==> src/rtl/fetch_stage_pkg.sv <==
// Shared types and defaults for the fetch stage: word type, IF/ID register control and address wrapping.
package fetch_stage_pkg;

   typedef logic [31:0] word_t;

   localparam word_t DEF_RESET_PC   = 32'h0000_0000;
   localparam int    DEF_IMEM_BYTES = 256;
   localparam word_t DEF_NOP_INSTR  = 32'h0000_0000;

   typedef enum logic [1:0] {
      IFID_LOAD   = 2'd0,
      IFID_HOLD   = 2'd1,
      IFID_BUBBLE = 2'd2
   } ifid_ctl_e;

   // Confine a byte address to the instruction memory and force word alignment.
   function automatic word_t wrap_addr(input word_t addr, input word_t mask);
      return addr & mask & ~word_t'(3);
   endfunction

endpackage

==> src/rtl/fetch_stage_if.sv <==
// Bus between the fetch stage and its surroundings: instruction memory, pipeline control and IF/ID outputs.
interface fetch_stage_if;
   import fetch_stage_pkg::*;

   word_t imem_addr;
   word_t imem_instr;
   logic  stall;
   logic  flush;
   logic  redirect_valid;
   word_t redirect_target;
   logic  if_id_valid;
   word_t if_id_instr;
   word_t if_id_pc;
   word_t if_id_pc4;
   logic  misalign_err;
   word_t fetch_count;

   modport master (
      input  imem_addr, if_id_valid, if_id_instr, if_id_pc, if_id_pc4, misalign_err, fetch_count,
      output imem_instr, stall, flush, redirect_valid, redirect_target
   );

   modport slave (
      output imem_addr, if_id_valid, if_id_instr, if_id_pc, if_id_pc4, misalign_err, fetch_count,
      input  imem_instr, stall, flush, redirect_valid, redirect_target
   );

endinterface

==> src/rtl/fetch_stage_if_id_reg.sv <==
// Pipeline register between fetch and decode with bubble / hold / load control.
module fetch_stage_if_id_reg
   import fetch_stage_pkg::*;
#(
   parameter word_t NOP_INSTR = DEF_NOP_INSTR
) (
   input  logic      clk,
   input  logic      rst,
   input  ifid_ctl_e ctl,
   input  word_t     instr_in,
   input  word_t     pc_in,
   input  word_t     pc4_in,
   output logic      valid,
   output word_t     instr,
   output word_t     pc,
   output word_t     pc4
);

   logic  valid_reg;
   word_t instr_reg;
   word_t pc_reg;
   word_t pc4_reg;

   always_ff @(posedge clk) begin
      if (rst || ctl == IFID_BUBBLE) begin
         valid_reg <= 1'b0;
         instr_reg <= NOP_INSTR;
         pc_reg    <= '0;
         pc4_reg   <= '0;
      end else if (ctl == IFID_LOAD) begin
         valid_reg <= 1'b1;
         instr_reg <= instr_in;
         pc_reg    <= pc_in;
         pc4_reg   <= pc4_in;
      end
   end

   assign valid = valid_reg;
   assign instr = instr_reg;
   assign pc    = pc_reg;
   assign pc4   = pc4_reg;

endmodule

==> src/rtl/fetch_stage.sv <==
// Instruction fetch stage: PC register, next-PC selection, misalignment flag and fetch counter.
module fetch_stage
   import fetch_stage_pkg::*;
#(
   parameter word_t RESET_PC   = DEF_RESET_PC,
   parameter int    IMEM_BYTES = DEF_IMEM_BYTES,
   parameter word_t NOP_INSTR  = DEF_NOP_INSTR
) (
   input  logic          clk,
   input  logic          rst,
   fetch_stage_if.slave  bus
);

   localparam word_t ADDR_MASK = word_t'(IMEM_BYTES - 1);

   word_t     pc_reg;
   word_t     pc_next;
   word_t     seq_pc;
   logic      misalign_reg;
   logic      misalign_next;
   word_t     fetch_count_reg;
   ifid_ctl_e ifid_ctl;

   always_comb begin
      seq_pc = wrap_addr(pc_reg + 32'd4, ADDR_MASK);
      pc_next = seq_pc;
      if (bus.redirect_valid) begin
         pc_next = wrap_addr(bus.redirect_target, ADDR_MASK);
      end else if (bus.stall) begin
         pc_next = pc_reg;
      end
   end

   // A redirect discards whatever was fetched this cycle, even while stalled.
   always_comb begin
      ifid_ctl = IFID_LOAD;
      if (bus.flush || bus.redirect_valid) begin
         ifid_ctl = IFID_BUBBLE;
      end else if (bus.stall) begin
         ifid_ctl = IFID_HOLD;
      end
   end

   assign misalign_next = misalign_reg | (bus.redirect_valid & (|bus.redirect_target[1:0]));

   always_ff @(posedge clk) begin
      if (rst) begin
         pc_reg          <= RESET_PC;
         misalign_reg    <= 1'b0;
         fetch_count_reg <= '0;
      end else begin
         pc_reg       <= pc_next;
         misalign_reg <= misalign_next;
         if (ifid_ctl == IFID_LOAD) begin
            fetch_count_reg <= fetch_count_reg + 32'd1;
         end
      end
   end

   fetch_stage_if_id_reg #(
      .NOP_INSTR (NOP_INSTR)
   ) u_if_id_reg (
      .clk      (clk),
      .rst      (rst),
      .ctl      (ifid_ctl),
      .instr_in (bus.imem_instr),
      .pc_in    (pc_reg),
      .pc4_in   (seq_pc),
      .valid    (bus.if_id_valid),
      .instr    (bus.if_id_instr),
      .pc       (bus.if_id_pc),
      .pc4      (bus.if_id_pc4)
   );

   assign bus.imem_addr    = pc_reg;
   assign bus.misalign_err = misalign_reg;
   assign bus.fetch_count  = fetch_count_reg;

endmodule
==> src/flat_wrapper.sv <==
// flat-port wrapper written by rule: the top's interface ports become plain ports
module fetch_stage_flat import fetch_stage_pkg::*;
#(
   parameter word_t RESET_PC   = DEF_RESET_PC,
   parameter int    IMEM_BYTES = DEF_IMEM_BYTES,
   parameter word_t NOP_INSTR  = DEF_NOP_INSTR
)
  (clk, rst, bus_imem_addr, bus_if_id_valid, bus_if_id_instr, bus_if_id_pc, bus_if_id_pc4, bus_misalign_err, bus_fetch_count, bus_imem_instr, bus_stall, bus_flush, bus_redirect_valid, bus_redirect_target);
  fetch_stage_if bus_i ();
  input  logic clk;
  input  logic rst;
  output wire logic [$bits(bus_i.imem_addr)-1:0] bus_imem_addr;
  output wire logic [$bits(bus_i.if_id_valid)-1:0] bus_if_id_valid;
  output wire logic [$bits(bus_i.if_id_instr)-1:0] bus_if_id_instr;
  output wire logic [$bits(bus_i.if_id_pc)-1:0] bus_if_id_pc;
  output wire logic [$bits(bus_i.if_id_pc4)-1:0] bus_if_id_pc4;
  output wire logic [$bits(bus_i.misalign_err)-1:0] bus_misalign_err;
  output wire logic [$bits(bus_i.fetch_count)-1:0] bus_fetch_count;
  input wire logic [$bits(bus_i.imem_instr)-1:0] bus_imem_instr;
  input wire logic [$bits(bus_i.stall)-1:0] bus_stall;
  input wire logic [$bits(bus_i.flush)-1:0] bus_flush;
  input wire logic [$bits(bus_i.redirect_valid)-1:0] bus_redirect_valid;
  input wire logic [$bits(bus_i.redirect_target)-1:0] bus_redirect_target;
  assign bus_imem_addr = bus_i.imem_addr;
  assign bus_if_id_valid = bus_i.if_id_valid;
  assign bus_if_id_instr = bus_i.if_id_instr;
  assign bus_if_id_pc = bus_i.if_id_pc;
  assign bus_if_id_pc4 = bus_i.if_id_pc4;
  assign bus_misalign_err = bus_i.misalign_err;
  assign bus_fetch_count = bus_i.fetch_count;
  assign bus_i.imem_instr = bus_imem_instr;
  assign bus_i.stall = bus_stall;
  assign bus_i.flush = bus_flush;
  assign bus_i.redirect_valid = bus_redirect_valid;
  assign bus_i.redirect_target = bus_redirect_target;
  fetch_stage #(.RESET_PC(RESET_PC), .IMEM_BYTES(IMEM_BYTES), .NOP_INSTR(NOP_INSTR)) u_core (.clk(clk), .rst(rst), .bus(bus_i));
endmodule
==> config.mk <==
export PLATFORM = ihp-sg13g2
export DESIGN_NAME = fetch_stage_flat
export DESIGN_NICKNAME = d
export VERILOG_FILES = /design/src/rtl/fetch_stage_pkg.sv /design/src/rtl/fetch_stage_if.sv /design/src/rtl/fetch_stage_if_id_reg.sv /design/src/rtl/fetch_stage.sv /design/src/flat_wrapper.sv
export SDC_FILE = /design/constraint.sdc
export NUM_CORES = 1
export LEC_CHECK = 0
export BUFFER_PORTS_ARGS = -buffer_cell sg13g2_buf_2
export CORE_MARGIN = 20
export CORE_UTILIZATION = 54
export CTS_CLUSTER_SIZE = 4
export DETAILED_ROUTE_END_ITERATION = 8
export HOLD_SLACK_MARGIN = 0.15
export PLACE_DENSITY = 0.83
export SYNTH_ARGS = -nofsm -noshare
export SYNTH_HDL_FRONTEND = slang
export SYNTH_HIERARCHICAL = 1
export SYNTH_SLANG_ARGS = --single-unit
==> constraint.sdc <==
create_clock -name clk -period 1.95 [get_ports clk]
set_clock_uncertainty 0.2 [all_clocks]
set_input_delay 0.2925 -clock clk [delete_from_list [all_inputs] [get_ports clk]]
set_output_delay 0.2925 -clock clk [all_outputs]
set_load 0.05 [all_outputs]
# Word level (Yosys, flattened, before mapping)
# Index checks and enable logic that the tools add are counted.
dict set report op_classes {
  reduce_logical 4
  n_eq_ne 2
  mux 4
  add_sub_neg 2
  n_bitwise 2
}
# op n
set op_table {}
lappend op_table {{$add 32x1->32 const B} 1}
lappend op_table {{$mux 8} 2}
lappend op_table {{$add 8x3->8 const B} 1}
lappend op_table {{$eq 2x2->1 const B} 1}
lappend op_table {{$logic_not 2->1} 1}
lappend op_table {{$logic_or 1x1->1} 2}
lappend op_table {{$mux 2} 1}
lappend op_table {{$ne 2x1->1 const B} 1}
lappend op_table {{$reduce_or 2->1} 1}
lappend op_table {{$and 1x1->1} 1}
lappend op_table {{$mux 1} 1}
lappend op_table {{$or 1x1->1} 1}
dict set report word_totals {
  word_cells 21
  out_inout_bits 162
  regBits 84
}

# Longest topological paths before layout
# Gate-level depths: netlist (run 1).
dict set report depth {
  word_depth 4
  depth_mapped 9
}

# Modules after synthesis
# The synthesis (run 1) kept the hierarchy.
# module instances seq_area_each_um2 cells_per_inst area_each_um2
set by_module_without_submodules {}
lappend by_module_without_submodules {fetch_stage_if_id_reg 1 4751.9 434 8213.8}
lappend by_module_without_submodules {fetch_stage 1 1910.6 253 3928.2}

# Worst setup path before layout (run 1)
# No wires, ideal clock.
dict set report synth_path {
  path_type {register to register}
  from {reg u_core.fetch_count_reg[16] (netlist: u_core/bus.fetch_count[16])}
  to {reg u_core.fetch_count_reg[31] (netlist: u_core/bus.fetch_count[31])}
  setup_ps 124
  period_less_slack_ps 1760
  n_path_buf 0
  setup_slack_ps 190
  arrival_time_ps 1437
  path_stages_with_launch 6
  path_cell_list {dfrbpq_1 > nand4_1 > nor4_2 > nand4_1 > or4_1 > a21oi_1}
}
dict set report synth_between {
  elab_chain_cells 1
}
# item line
set synth_lines {}
lappend synth_lines {{start, declared} fetch_stage.sv:21} ;# word_t fetch_count_reg;
lappend synth_lines {{start signal, assigned} fetch_stage.sv:55} ;# fetch_count_reg <= fetch_count_reg + 32'd1;
lappend synth_lines {{$add 32x1->32} fetch_stage.sv:55}
# No other way between the ends.
# A chain may end at the register's enable or synchronous reset.

# Worst setup path in the final report (run 1)
dict set report layout_path {
  from {in rst}
  to {reg u_core.u_if_id_reg.instr_reg[21] (netlist: u_core/u_if_id_reg/instr[21])}
}
dict set report layout_between {
  elab_chain_cells 1
}
# item line
set layout_lines {}
lappend layout_lines {{start, declared} flat_wrapper.sv:11} ;# input logic rst;
lappend layout_lines {{$logic_or 1x1->1} fetch_stage_if_id_reg.sv:25} ;# if (rst || ctl == IFID_BUBBLE) begin
lappend layout_lines {{end signal, assigned} fetch_stage_if_id_reg.sv:32} ;# instr_reg <= instr_in;
lappend layout_lines {{end, declared} fetch_stage_if_id_reg.sv:20} ;# word_t instr_reg;
# No other way between the ends.

==> reports/qor_table.md, run 1 <==
| Stage | Metric | This run |
|:---|:---|:---|
| critical path | Data required time at the worst endpoint | 2.00 ns |
| cts | Num CTS Buffers | 49 |
| synth | Mapped Area | 12100 um^2 |
| critical path | Worst R2R Start | u_core/bus.imem_addr[4] |
| detailed routing | Routed Metal3 length | 15500 um |
| global routing | Antenna violations before repair | 0 |
| detailed routing | Wirelength per Cell | 31.0 um |
| cells and area | Layout filler cell count | 531 |
| global routing | Maximum number of pins on one net before global-route repair | 17 |
| cells and area | Final non-filler cell total | 1305 |
| sta | Final hold slack | 0.152 ns |
| synth | Post-synthesis cell type with the largest combined area | sg13g2_dfrbpq_1 |
| critical path | Critical Path Fanout Max | 7 |
| critical path | Class of the most critical setup path | in2reg |
| floorplanning | Site Rows | 38 |
| cells and area | Number of inserted diodes | 0 |
| pwr | Total design power | 8.14 mW |
| sta | F_max | 0.541 GHz |
| cts | CTS H-Tree Depth | 5 |
| synth | Fraction of synthesized cell area taken by the top area cell type | 54.9% |
| detailed routing | Total wire length | 40400 um |
| synth | Post-synthesis instance total | 687 |
| sta | Max-slew headroom | 82.3% |
| placement | # placed instances | 1085 |
| sta | Setup-violating endpoint count in the final report | 0 |
| critical path | Endpoint class of the critical path | flip-flop |
| synth | Synth Register Bits | 136 |
| synth | Warnings, synthesis | 5 |
| placement | Standard cell area after detailed placement | 15200 um^2 |
| synth | Most frequent cell after synthesis | sg13g2_dfrbpq_1 |
| floorplanning | Tapcell count | 0 |
| pwr | Static leakage | 344 nW |
| cts | Maximum root-to-sink buffer count | 3 |
| floorplanning | Initial Util | 56.4% |
| sta | Minimum clock period after layout | 1.85 ns |
| status | Status | finished, violations left |
| global routing | Remaining global-route overflow | 0 |
| synth | Mean cell area of the mapped netlist | 17.7 um^2 |
| critical path | Capturing element of the worst setup path | u_core/u_if_id_reg/instr[21] |
| detailed routing | Length of the first detailed-routing pass in iterations | 5 |
| cells and area | Area taken by multi-input logic gates | 4680 um^2 |
| cts | Worst-path clk slew | 0.03 ns |
| cts | Worst-skew pair later-pin latency | 0.37 ns |
| min path | Kind of path behind the tightest hold check | reg2reg |
| floorplanning | I/O pin count | 231 |
| sta | Share of the cycle needed by the critical path after routing | 94.9% |
| sta | RSZ-0062 raised after global routing | false |
| cells and area | Layout Nets | 1368 |
| cells and area | Share of cells above drive strength 1 | 18.5% |
| synth | Commonest cells in the netlist | sg13g2_dfrbpq_1 (136), sg13g2_o21ai_1 (112), sg13g2_nand2b_1 (98) |
| cells and area | Area delta synth->final | 60.1% |
| sta | Worst path setup slack after routing | 0.100 ns |
| cells and area | Post-layout utilization of the core | 90.3% |
| placement | Place WS | 0.191 ns |
| critical path | Register-to-Register Setup Slack | 0.28 ns |
| flow run | Max-capacitance violation count | 0 |
| critical path | Capturing point of the worst reg2reg path | u_core/bus.imem_addr[7] |
| critical path | Startpoint Class | input pin |
| placement | Weighted congestion reported at the end of routability-driven placement | 0.575 |
| placement | Final HPWL from detailed placement | 20600 um |
| pwr | Power density normalized to cell area | 419 nW/um^2 |
| floorplanning | Die Y | 190 um |
| synth | Share of the yosys chip area belonging to registers | 54.9% |
| cells and area | Area used by sequential logic in the layout | 6660 um^2 |
| detailed routing | Detailed-route DRC error count | 0 |
| detailed routing | Wire length the detailed router placed on Metal2 | 21100 um |
| floorplanning | Floorplan die area | 36100 um^2 |
| synth | Count of distinct cell types in the synthesized netlist | 30 |
| sta | Number of max-fanout violations in the final report | 1 |
| sta | Hold violation total from the final report | 0 |
| cts | TritonCTS sink count | 136 |
| critical path | Worst Setup SP | rst |
| sta | Max-slew violation count | 0 |
| cts | CTS tree | built |
| synth | Biggest area contributors in the synthesized netlist | sg13g2_dfrbpq_1 (55%), sg13g2_nand3b_1 (10%), sg13g2_o21ai_1 (8.4%), sg13g2_nand2b_1 (7.3%), sg13g2_buf_1 (3.5%) |
| cells and area | Post-route cell area | 19400 um^2 |
| cts | CTS root buffer | sg13g2_buf_8 |
| global routing | First-pass GRT wire length | 59600 um |
| pwr | Highest ir drop seen on vdd | 5.13 mV |
| status | Violated checks | max-fanout violations |
| detailed routing | Vias per inst | 5.74 |
| critical path | Count of cells along the worst register-to-register path | 6 |
| placement | Number of buffer cells added on primary ports | 180 |
| detailed routing | Via count | 7486 |
| global routing | Via count of the first global-routing pass | 7617 |
| floorplanning | Width of the chip | 190 um |
| synth | Commonest register cell after synthesis | sg13g2_dfrbpq_1 |
| global routing | Overall fraction of global-route tracks in use | 14.8% |
| detailed routing | Wire length on Metal4 | 3720 um |
| detailed routing | Number of nets with antenna violations after detailed routing | 0 |
| floorplanning | Core Box Area | 21500 um^2 |
| detailed routing | Iteration-0 DRC count of the detailed router | 877 |
| sta | Total negative slack | 0 ns |
| critical path | Data arrival, critical path | 1.90 ns |
| sta | Slew at the pin with the worst max-slew slack | 0.444 ns |
## power breakdown
group / internal (mW) / switching [mW]
clock network: 2.44 / 1.12
registers: 3.86 / 0.0294
logic: 0.284 / 0.415
total: 6.58 / 1.56
## how the worst min path moves through the flow
stage / startpoint / endpoint / slack [ns] / cells after the start
detailed placement: u_core/u_if_id_reg/pc4[10] / u_core/u_if_id_reg/pc4[10] / 0.09 / 2
finish: u_core/bus.fetch_count[20] / u_core/bus.fetch_count[20] / 0.15 / 2
global placement: u_core/bus.misalign_err / u_core/bus.misalign_err / 0.08 / 2
CTS: u_core/u_if_id_reg/instr[16] / u_core/u_if_id_reg/instr[16] / 0.15 / 2
global route: u_core/bus.fetch_count[20] / u_core/bus.fetch_count[20] / 0.17 / 2
floorplan: bus_imem_instr[0] / u_core/u_if_id_reg/instr[0] / 0.20 / 2
## logic make-up (layout without fill, tap and decap cells)
| family | after synthesis | in the layout | synth area share, % |
|---|---|---|---|
| simple gates | 301 | 301 | 25.4 |
| compound gates | 128 | 128 | 9.59 |
| other cells | 3 | 214 | 0.179 |
| xor+xnor | 30 | 30 | 3.59 |
| buf+inv | 89 | 496 | 6.41 |
| flops | 136 | 136 | 54.9 |
## worst max-delay path: stages
cell	delay, ns
sg13g2_dlygate4sd3_1	0.35
sg13g2_buf_2	0.14
sg13g2_buf_2	0.16
sg13g2_buf_1	0.16
sg13g2_buf_1	0.19
sg13g2_nand3b_1	0.11
sg13g2_o21ai_1	0.07
sg13g2_dlygate4sd3_1	0.42
## layer usage
metal | share of wire, % | GRT usage [%]
Metal2 | 52 | 39.6
Metal3 | 38 | 19.7
Metal4 | 9.2 | 2.65
Metal5 | 0.11 | 0
## cell usage in the layout, fill, tap and decap left out, types with 16 or more instances in the layout
master / Yosys / layout
sg13g2_buf_1: 58 / 78
sg13g2_buf_16: 0 / 16
sg13g2_buf_2: 9 / 186
sg13g2_buf_8: 6 / 33
sg13g2_dfrbpq_1: 136 / 136
sg13g2_dlygate4sd3_1: 0 / 163
sg13g2_inv_1: 10 / 18
sg13g2_nand2_1: 18 / 18
sg13g2_nand2b_1: 98 / 98
sg13g2_nand3b_1: 97 / 97
sg13g2_nor2_1: 35 / 35
sg13g2_o21ai_1: 112 / 112
sg13g2_tiehi: 2 / 136
sg13g2_tielo: 1 / 78
## cell type report
| type | instances | area share (%) |
|---|---|---|
| clock inverters | 8 | 0.224 |
| repair buffers | 428 | 25.4 |
| tie cells | 214 | 7.99 |
| inverters | 11 | 0.317 |
| clock buffers | 49 | 7.74 |
| multi-input cells | 459 | 24.1 |
| flip-flops and latches | 136 | 34.3 |
## timing repair
item / CTS / global route
resized for setup: 0 / 1
hold buffers: 163 / 0
endpoints found under the setup margin: 0 / 2
setup buffers: 0 / 0
hold endpoints to repair: 115 / 0
Note: power is estimated with default switching activity, not from simulation.
==> run 2, diff against run 1 <==
- ABC_AREA: not set -> 1
- CORE_UTILIZATION: 54 -> 55
==> run 2 against run 1 <==
The flow finishes with violations (max-fanout violations, negative setup slack). Global-route usage is 3.9 points lower. Critical path depth is 5 higher. Clock power is 2% lower. Critical endpoint is now u_core/bus.fetch_count[30]. Largest cell class unchanged.
==> reports/qor_table.md, run 2 <==
| Stage | Metric | This run | Change |
|:---|:---|:---|:---|
| floorplanning | Floorplan die area | 38300 um^2 | was 36100 um^2 |
| critical path | Critical Path Fanout Max | 5 | was 7 |
| synth | Share of the yosys chip area belonging to registers | 50.0% | was 54.9% |
| sta | Max-slew violation count | 0 | unchanged |
| floorplanning | Core Box Area | 23500 um^2 | was 21500 um^2 |
| critical path | Slowest cell on crit path | sg13g2_nor3_2 | was sg13g2_dlygate4sd3_1 |
| synth | Warnings, synthesis | 5 | unchanged |
| critical path | Data required time at the worst endpoint | 2.00 ns | about the same |
| pwr | Static leakage | 428 nW | was 344 nW |
| detailed routing | Via count | 7248 | was 7486 |
| cells and area | Share of cells above drive strength 1 | 20.8% | was 18.5% |
| sta | Hold violation total from the final report | 0 | unchanged |
| detailed routing | Wirelength per Cell | 23.6 um | was 31.0 um |
| floorplanning | I/O pin count | 231 | unchanged |
| cts | Worst-skew pair later-pin latency | 0.37 ns | about the same |
| critical path | Class of the most critical setup path | reg2reg | was in2reg |
| detailed routing | Length of the first detailed-routing pass in iterations | 5 | unchanged |
| sta | Minimum clock period after layout | 1.97 ns | was 1.85 ns |
| cts | CTS tree | built | unchanged |
| cells and area | Most frequent cells in the layout | sg13g2_buf_2 (182), sg13g2_dfrbpq_1 (136), sg13g2_tiehi (136) | was sg13g2_buf_2 (186), sg13g2_dlygate4sd3_1 (163), sg13g2_dfrbpq_1 (136), sg13g2_tiehi (136), sg13g2_o21ai_1 (112) |
| pwr | Combinational Power Share | 10.4% | was 8.6% |
| cts | CTS root buffer | sg13g2_buf_8 | unchanged |
| global routing | Overall fraction of global-route tracks in use | 10.9% | was 14.8% |
| detailed routing | Detailed-route DRC error count | 0 | unchanged |
| global routing | First-pass GRT wire length | 48100 um | was 59600 um |
| critical path | Startpoint Class | flip-flop | was input pin |
| cells and area | Number of inserted diodes | 0 | unchanged |
| synth | Fraction of synthesized cell area taken by the top area cell type | 50.0% | was 54.9% |
| flow run | Max-capacitance violation count | 0 | unchanged |
| synth | Biggest area contributors in the synthesized netlist | sg13g2_dfrbpq_1 (50%), sg13g2_nor2b_1 (7.1%), sg13g2_nand2_1 (7.0%), sg13g2_nand3_1 (7.0%), sg13g2_inv_1 (5.0%) | was sg13g2_dfrbpq_1 (55%), sg13g2_nand3b_1 (10%), sg13g2_o21ai_1 (8.4%), sg13g2_nand2b_1 (7.3%), sg13g2_buf_1 (3.5%) |
| synth | Commonest register cell after synthesis | sg13g2_dfrbpq_1 | unchanged |
| pwr | Relative contribution of the clock network to total power | 42.0% | was 43.7% |
| sta | RSZ-0062 raised after global routing | true | was false |
| cells and area | Post-route cell area | 19200 um^2 | was 19400 um^2 |
| min path | Kind of path behind the tightest hold check | reg2reg | unchanged |
| sta | Share of the cycle needed by the critical path after routing | 101% | was 94.9% |
| synth | Synth Register Bits | 136 | unchanged |
| pwr | Internal power consumption | 6.68 mW | was 6.58 mW |
| status | Violated checks | max-fanout violations, negative setup slack | was max-fanout violations |
| placement | Weighted congestion reported at the end of routability-driven placement | 0.624 | was 0.575 |
| global routing | Via count of the first global-routing pass | 6817 | was 7617 |
| pwr | Highest ir drop seen on vdd | 8.93 mV | was 5.13 mV |
| detailed routing | Vias per inst | 5.03 | was 5.74 |
| placement | Final HPWL from detailed placement | 21400 um | was 20600 um |
| global routing | Maximum number of pins on one net before global-route repair | 17 | unchanged |
| detailed routing | Number of nets with antenna violations after detailed routing | 0 | unchanged |
| global routing | Remaining global-route overflow | 0 | unchanged |
| cts | CTS H-Tree Depth | 5 | unchanged |
| floorplanning | Width of the chip | 196 um | was 190 um |
| critical path | Endpoint class of the critical path | flip-flop | unchanged |
| synth | Post-synthesis instance total | 884 | was 687 |
| sta | Worst path setup slack after routing | -0.0223 ns | was 0.100 ns |
| synth | Mapped Area | 13300 um^2 | was 12100 um^2 |
| synth | Post-synthesis cell type with the largest combined area | sg13g2_dfrbpq_1 | unchanged |
| synth | Most frequent cell after synthesis | sg13g2_dfrbpq_1 | unchanged |
| cts | Num CTS Buffers | 49 | unchanged |
| placement | Number of buffer cells added on primary ports | 180 | unchanged |
| cells and area | Area delta synth->final | 43.9% | was 60.1% |
| cts | TritonCTS sink count | 136 | unchanged |
| synth | Mean cell area of the mapped netlist | 15.1 um^2 | was 17.7 um^2 |
| sta | F_max | 0.507 GHz | was 0.541 GHz |
| placement | Standard cell area after detailed placement | 16200 um^2 | was 15200 um^2 |
| sta | Setup-violating endpoint count in the final report | 1 | was 0 |
| critical path | Critical path, cell by cell | nand2_1, inv_1, nand2_2, nor2_2, nand3_1, nor3_2, nand3_1, nor3_2, buf_1, nand3_1, nand2_1, nand2_1, nor2b_1 | was dlygate4sd3_1, buf_2, buf_2, buf_1, buf_1, nand3b_1, o21ai_1, dlygate4sd3_1 |
| pwr | Net switching power | 1.63 mW | was 1.56 mW |
| sta | Number of max-fanout violations in the final report | 1 | unchanged |
| critical path | Data arrival, critical path | 2.02 ns | was 1.90 ns |
| sta | Total negative slack | -0.0223 ns | was 0 ns |
| critical path | Worst stage delay on the critical path | 0.23 ns | was 0.42 ns |
| synth | Commonest cells in the netlist | sg13g2_dfrbpq_1 (136), sg13g2_nand2_1 (129), sg13g2_inv_1 (122) | was sg13g2_dfrbpq_1 (136), sg13g2_o21ai_1 (112), sg13g2_nand2b_1 (98) |
| floorplanning | Site Rows | 40 | was 38 |
| cells and area | Most frequent standard cell in the layout excluding fill and tap cells | sg13g2_buf_2 | unchanged |
| cells and area | Layout Nets | 1504 | was 1368 |
| floorplanning | Initial Util | 56.7% | was 56.4% |
| cts | Maximum root-to-sink buffer count | 3 | unchanged |
| global routing | Antenna violations before repair | 0 | unchanged |
| detailed routing | Total wire length | 34000 um | was 40400 um |
| pwr | Flop pwr share | 47.7% | about the same |
| sta | Max-slew headroom | 89.0% | was 82.3% |
| pwr | Switching part of the total power | 19.6% | was 19.1% |
| detailed routing | Iteration-0 DRC count of the detailed router | 633 | was 877 |
| pwr | Power density normalized to cell area | 433 nW/um^2 | was 419 nW/um^2 |
| cts | Worst-path clk slew | 0.03 ns | about the same |
| sta | Slew at the pin with the worst max-slew slack | 0.275 ns | was 0.444 ns |
| status | Status | finished, violations left | unchanged |
| floorplanning | Tapcell count | 0 | unchanged |
| floorplanning | Die Y | 196 um | was 190 um |
| pwr | Total design power | 8.32 mW | was 8.14 mW |
| synth | Count of distinct cell types in the synthesized netlist | 32 | was 30 |
## run 2: worst paths after layout
path	from	to	slack, ns	cells after the start
worst min register to register	u_core/u_if_id_reg/pc4[23]	u_core/u_if_id_reg/pc4[23]	0.15	4
worst max-delay path	u_core/bus.fetch_count[1]	u_core/bus.fetch_count[30]	-0.02	13
worst min-delay path	u_core/u_if_id_reg/pc4[23]	u_core/u_if_id_reg/pc4[23]	0.15	4
worst max register to register	u_core/bus.fetch_count[1]	u_core/bus.fetch_count[30]	-0.02	13
## run 2: cell families after synthesis
kind of cell              count (synthesis)  synth area share (%)
and+or+nand+nor                         518                  34.9
buffers and inverters                   200                  12.8
DFF                                     136                  50.0
AOI/OAI and AO/OA                        22                  1.60
xor gates and xnor gates                  5                 0.544
other                                     3                 0.163
## run 2: layout make-up
cell class / count / area (um^2)
timing repair buffer: 363 / 3740
sequential: 136 / 6660
clock inverter: 8 / 43.5
inverter: 126 / 700
tie: 214 / 1550
multi-input combinational: 545 / 4990
clock buffer: 49 / 1500
fill: 889 / 4320
## run 2: per-layer routing
metal	GRT usage (%)	vias up	wire length [um]
Metal1	-	3684	-
Metal2	30.4	3218	18800
Metal3	14.7	344	12800
Metal4	0.518	2	2400
Metal5	0	-	4
## run 2: worst max-delay path, delay by kind of cell (launching register included)
family | cells | cell delay, ns
and+or+nand+nor | 11 | 1.24
DFF | 1 | 0.22
buffers and inverters | 2 | 0.21
## run 2: power by group through the flow
stage          combinational (mW)  clock, mW  sequential, mW
2_1_floorplan               0.421          0            4.18
3_3_place_gp                0.746          0            3.99
3_5_place_dp                0.759          0            3.99
4_1_cts                     0.834       3.49            3.96
5_1_grt                     0.924       3.65            3.97
6_report                    0.861       3.49            3.97
## run 2: timing repair
action / 4_1_cts / 5_1_grt
hold endpoints to repair: 77 / 0
setup endpoints to repair: 0 / 7
hold buffers: 80 / 0
gates resized for setup: 0 / 13
setup buffers: 0 / 13
## run 2: stage by stage
step | hold slack, ns | worst slack [ns] | cells | utilization (%)
after CTS | 0.150 | 0.0265 | 1428 | 81.0
after detailed placement | 0.0934 | -0.135 | 1291 | 68.9
after global routing | 0.165 | -0.155 | 1441 | 81.6
after global placement | 0.0828 | 0.0713 | 1289 | 68.8
final | 0.148 | -0.0223 | 1441 | 81.6
after floorplan | 0.213 | 0.0930 | 1095 | -
==> run 3, diff against run 2 <==
- CORE_MARGIN: 20 -> not set
- MAX_ROUTING_LAYER: not set -> Metal4
- SETUP_SLACK_MARGIN: not set -> 0.05
==> run 3 against run 2 <==
The run ends with max-fanout violations unresolved. Via count is 4.4% lower. Sequential power hardly changed. Fmax increased by 7.1%. Power down 0.18%. Non-clock buffer count is 24 lower. Register-to-register slack better by 0.13 ns. First-iteration DRC count is 37% lower. Worst setup slack better by 0.13 ns. Critical path type unchanged. Largest cell class unchanged. Largest power group unchanged. Highest routed layer is now Metal4.
==> reports/qor_table.md, run 3 (synthesis results as in run 2) <==
| Stage | Metric | This run | Change |
|:---|:---|:---|:---|
| status | Status | finished, violations left | unchanged |
| status | Violated checks | max-fanout violations | was max-fanout violations, negative setup slack |
| placement | # placed instances | 1279 | was 1291 |
| sta | Minimum clock period after layout | 1.84 ns | was 1.97 ns |
| cells and area | Area taken by multi-input logic gates | 4970 um^2 | was 4990 um^2 |
| floorplanning | Initial Util | 56.9% | was 56.7% |
| cells and area | Final non-filler cell total | 1417 | was 1441 |
| floorplanning | Width of the chip | 191 um | was 196 um |
| floorplanning | Tapcell count | 0 | unchanged |
| pwr | Static leakage | 434 nW | was 428 nW |
| critical path | Data arrival, critical path | 1.88 ns | was 2.02 ns |
| detailed routing | Number of nets with antenna violations after detailed routing | 0 | unchanged |
| sta | Final hold slack | 0.143 ns | was 0.148 ns |
| flow run | Max-capacitance violation count | 0 | unchanged |
| cts | Maximum root-to-sink buffer count | 3 | unchanged |
| cts | Worst-path clk slew | 0.03 ns | about the same |
| pwr | Highest ir drop seen on vdd | 4.78 mV | was 8.93 mV |
| sta | Max-slew violation count | 0 | unchanged |
| global routing | Remaining global-route overflow | 0 | unchanged |
| detailed routing | Detailed-route DRC error count | 0 | unchanged |
| cells and area | Layout filler cell count | 916 | was 889 |
| detailed routing | Wirelength per Cell | 22.4 um | was 23.6 um |
| min path | Kind of path behind the tightest hold check | reg2reg | unchanged |
| sta | Slew at the pin with the worst max-slew slack | 0.250 ns | was 0.275 ns |
| placement | Number of buffer cells added on primary ports | 180 | unchanged |
| global routing | Antenna violations before repair | 0 | unchanged |
| cts | CTS root buffer | sg13g2_buf_8 | unchanged |
| floorplanning | Floorplan die area | 36400 um^2 | was 38300 um^2 |
| cells and area | Area used by sequential logic in the layout | 6670 um^2 | was 6660 um^2 |
| cts | Worst-skew pair later-pin latency | 0.37 ns | about the same |
| detailed routing | Iteration-0 DRC count of the detailed router | 400 | was 633 |
| pwr | Power density normalized to cell area | 439 nW/um^2 | was 433 nW/um^2 |
| floorplanning | Die Y | 191 um | was 196 um |
| pwr | Flop pwr share | 47.8% | was 47.7% |
| critical path | Register-to-Register Setup Slack | 0.11 ns | was -0.02 ns |
| sta | Total negative slack | 0 ns | was -0.0223 ns |
| global routing | Via count of the first global-routing pass | 6693 | was 6817 |
| critical path | Critical Path Fanout Max | 5 | unchanged |
| pwr | Relative contribution of the clock network to total power | 42.0% | about the same |
| floorplanning | I/O pin count | 231 | unchanged |
| critical path | Data required time at the worst endpoint | 1.98 ns | was 2.00 ns |
| cts | CTS H-Tree Depth | 5 | unchanged |
| cells and area | Most frequent standard cell in the layout excluding fill and tap cells | sg13g2_buf_2 | unchanged |
| cells and area | Share of cells above drive strength 1 | 21.2% | was 20.8% |
| cells and area | Layout Nets | 1480 | was 1504 |
| sta | Share of the cycle needed by the critical path after routing | 94.4% | was 101% |
| cells and area | Number of inserted diodes | 0 | unchanged |
| critical path | Class of the most critical setup path | reg2reg | unchanged |
| sta | Worst path setup slack after routing | 0.109 ns | was -0.0223 ns |
| placement | Weighted congestion reported at the end of routability-driven placement | 0.740 | was 0.624 |
| floorplanning | Site Rows | 40 | unchanged |
| global routing | Maximum number of pins on one net before global-route repair | 17 | unchanged |
| cells and area | Post-layout utilization of the core | 80.6% | was 81.6% |
| sta | Hold violation total from the final report | 0 | unchanged |
| pwr | Combinational Power Share | 10.2% | was 10.4% |
| critical path | Endpoint class of the critical path | flip-flop | unchanged |
| detailed routing | Vias per inst | 4.89 | was 5.03 |
| global routing | Overall fraction of global-route tracks in use | 15.9% | was 10.9% |
| cells and area | Area delta synth->final | 41.7% | was 43.9% |
| placement | Place WS | -0.0242 ns | was -0.135 ns |
| cts | Num CTS Buffers | 49 | unchanged |
| sta | Setup-violating endpoint count in the final report | 0 | was 1 |
| detailed routing | Length of the first detailed-routing pass in iterations | 4 | was 5 |
| detailed routing | Via count | 6928 | was 7248 |
| sta | Max-slew headroom | 90.0% | was 89.0% |
| pwr | Switching part of the total power | 19.5% | was 19.6% |
| pwr | Internal power consumption | 6.68 mW | about the same |
| critical path | Startpoint Class | flip-flop | unchanged |
| pwr | Net switching power | 1.62 mW | was 1.63 mW |
| detailed routing | Total wire length | 31700 um | was 34000 um |
| sta | Number of max-fanout violations in the final report | 1 | unchanged |
| cells and area | Most frequent cells in the layout | sg13g2_buf_2 (188), sg13g2_tiehi (136), sg13g2_dfrbpq_1 (134) | was sg13g2_buf_2 (182), sg13g2_dfrbpq_1 (136), sg13g2_tiehi (136) |
| floorplanning | Core Box Area | 23400 um^2 | was 23500 um^2 |
| global routing | First-pass GRT wire length | 48000 um | was 48100 um |
| placement | Final HPWL from detailed placement | 20900 um | was 21400 um |
| sta | F_max | 0.543 GHz | was 0.507 GHz |
| cts | TritonCTS sink count | 136 | unchanged |
| cts | CTS tree | built | unchanged |
## run 3: changes by cell type in the layout (fill, tap and decap cells not counted), moves of 2 or more
cell,change
sg13g2_nand2_2,-3
sg13g2_buf_8,-2
sg13g2_nand2_1,+3
sg13g2_dfrbpq_2,+2
sg13g2_buf_2,+6
sg13g2_dlygate4sd3_1,-9
sg13g2_dfrbpq_1,-2
sg13g2_buf_1,-19
## run 3: critical path, stage by stage, from the launching register on
cell and delay (ns):
sg13g2_dfrbpq_1 0.22, sg13g2_nand2_1 0.07, sg13g2_nor2b_1 0.09, sg13g2_nand2_1 0.09, sg13g2_nor2_2 0.10, sg13g2_nand3_1 0.15
sg13g2_nor3_2 0.14, sg13g2_nand3_1 0.15, sg13g2_nor3_2 0.22, sg13g2_nand2_2 0.10, sg13g2_inv_1 0.08, sg13g2_nor2_1 0.04
sg13g2_nor3_1 0.08
## run 3: worst paths after layout
| check | endpoint | startpoint | cells past startpoint |
|---|---|---|---|
| worst min-delay path | u_core/bus.fetch_count[5] | u_core/bus.fetch_count[5] | 2 |
| worst max-delay path | u_core/bus.fetch_count[28] | u_core/bus.fetch_count[10] | 12 |
| worst min register to register | u_core/bus.fetch_count[5] | u_core/bus.fetch_count[5] | 2 |
| worst max register to register | u_core/bus.fetch_count[28] | u_core/bus.fetch_count[10] | 12 |
## run 3: timing repair
| item | in CTS | in global routing |
|---|---|---|
| setup endpoints to repair | 0 | 11 |
| gates resized for setup | 0 | 10 |
| setup buffers | 0 | 9 |
| hold endpoints to repair | 78 | 0 |
| hold buffers | 72 | 0 |
## run 3: cell type report
cell class / instances / share of cell area (%)
Sequential cell: 136 / 35.3
Multi-Input combinational cell: 545 / 26.3
Timing Repair Buffer: 339 / 18.3
Tie cell: 214 / 8.22
Clock buffer: 49 / 7.96
Inverter: 126 / 3.72
Clock inverter: 8 / 0.230
## run 3: stage by stage
step | area (um^2) | total power, mW
floorplan | 14900 | 4.60
global placement | 16100 | 4.72
detailed placement | 16100 | 4.74
CTS | 18800 | 8.30
global route | 18900 | 8.54
finish | 18900 | 8.30
## run 3: power groups by stage
stage / Combinational (mW) / Sequential [mW] / Clock (mW)
4_1_cts: 0.825 / 3.97 / 3.50
2_1_floorplan: 0.421 / 4.18 / 0
3_3_place_gp: 0.733 / 3.99 / 0
3_5_place_dp: 0.745 / 4.00 / 0
5_1_grt: 0.909 / 3.98 / 3.66
6_report: 0.847 / 3.97 / 3.48
## run 3: layer usage
metal | GRT usage (%) | vias up | wire length (um)
Metal2 | 32.9 | 3041 | 18600
Metal4 | 0.343 | 0 | 1480
Metal3 | 14.9 | 248 | 11700
Metal1 | - | 3639 | -
Metal5 | - | - | 0
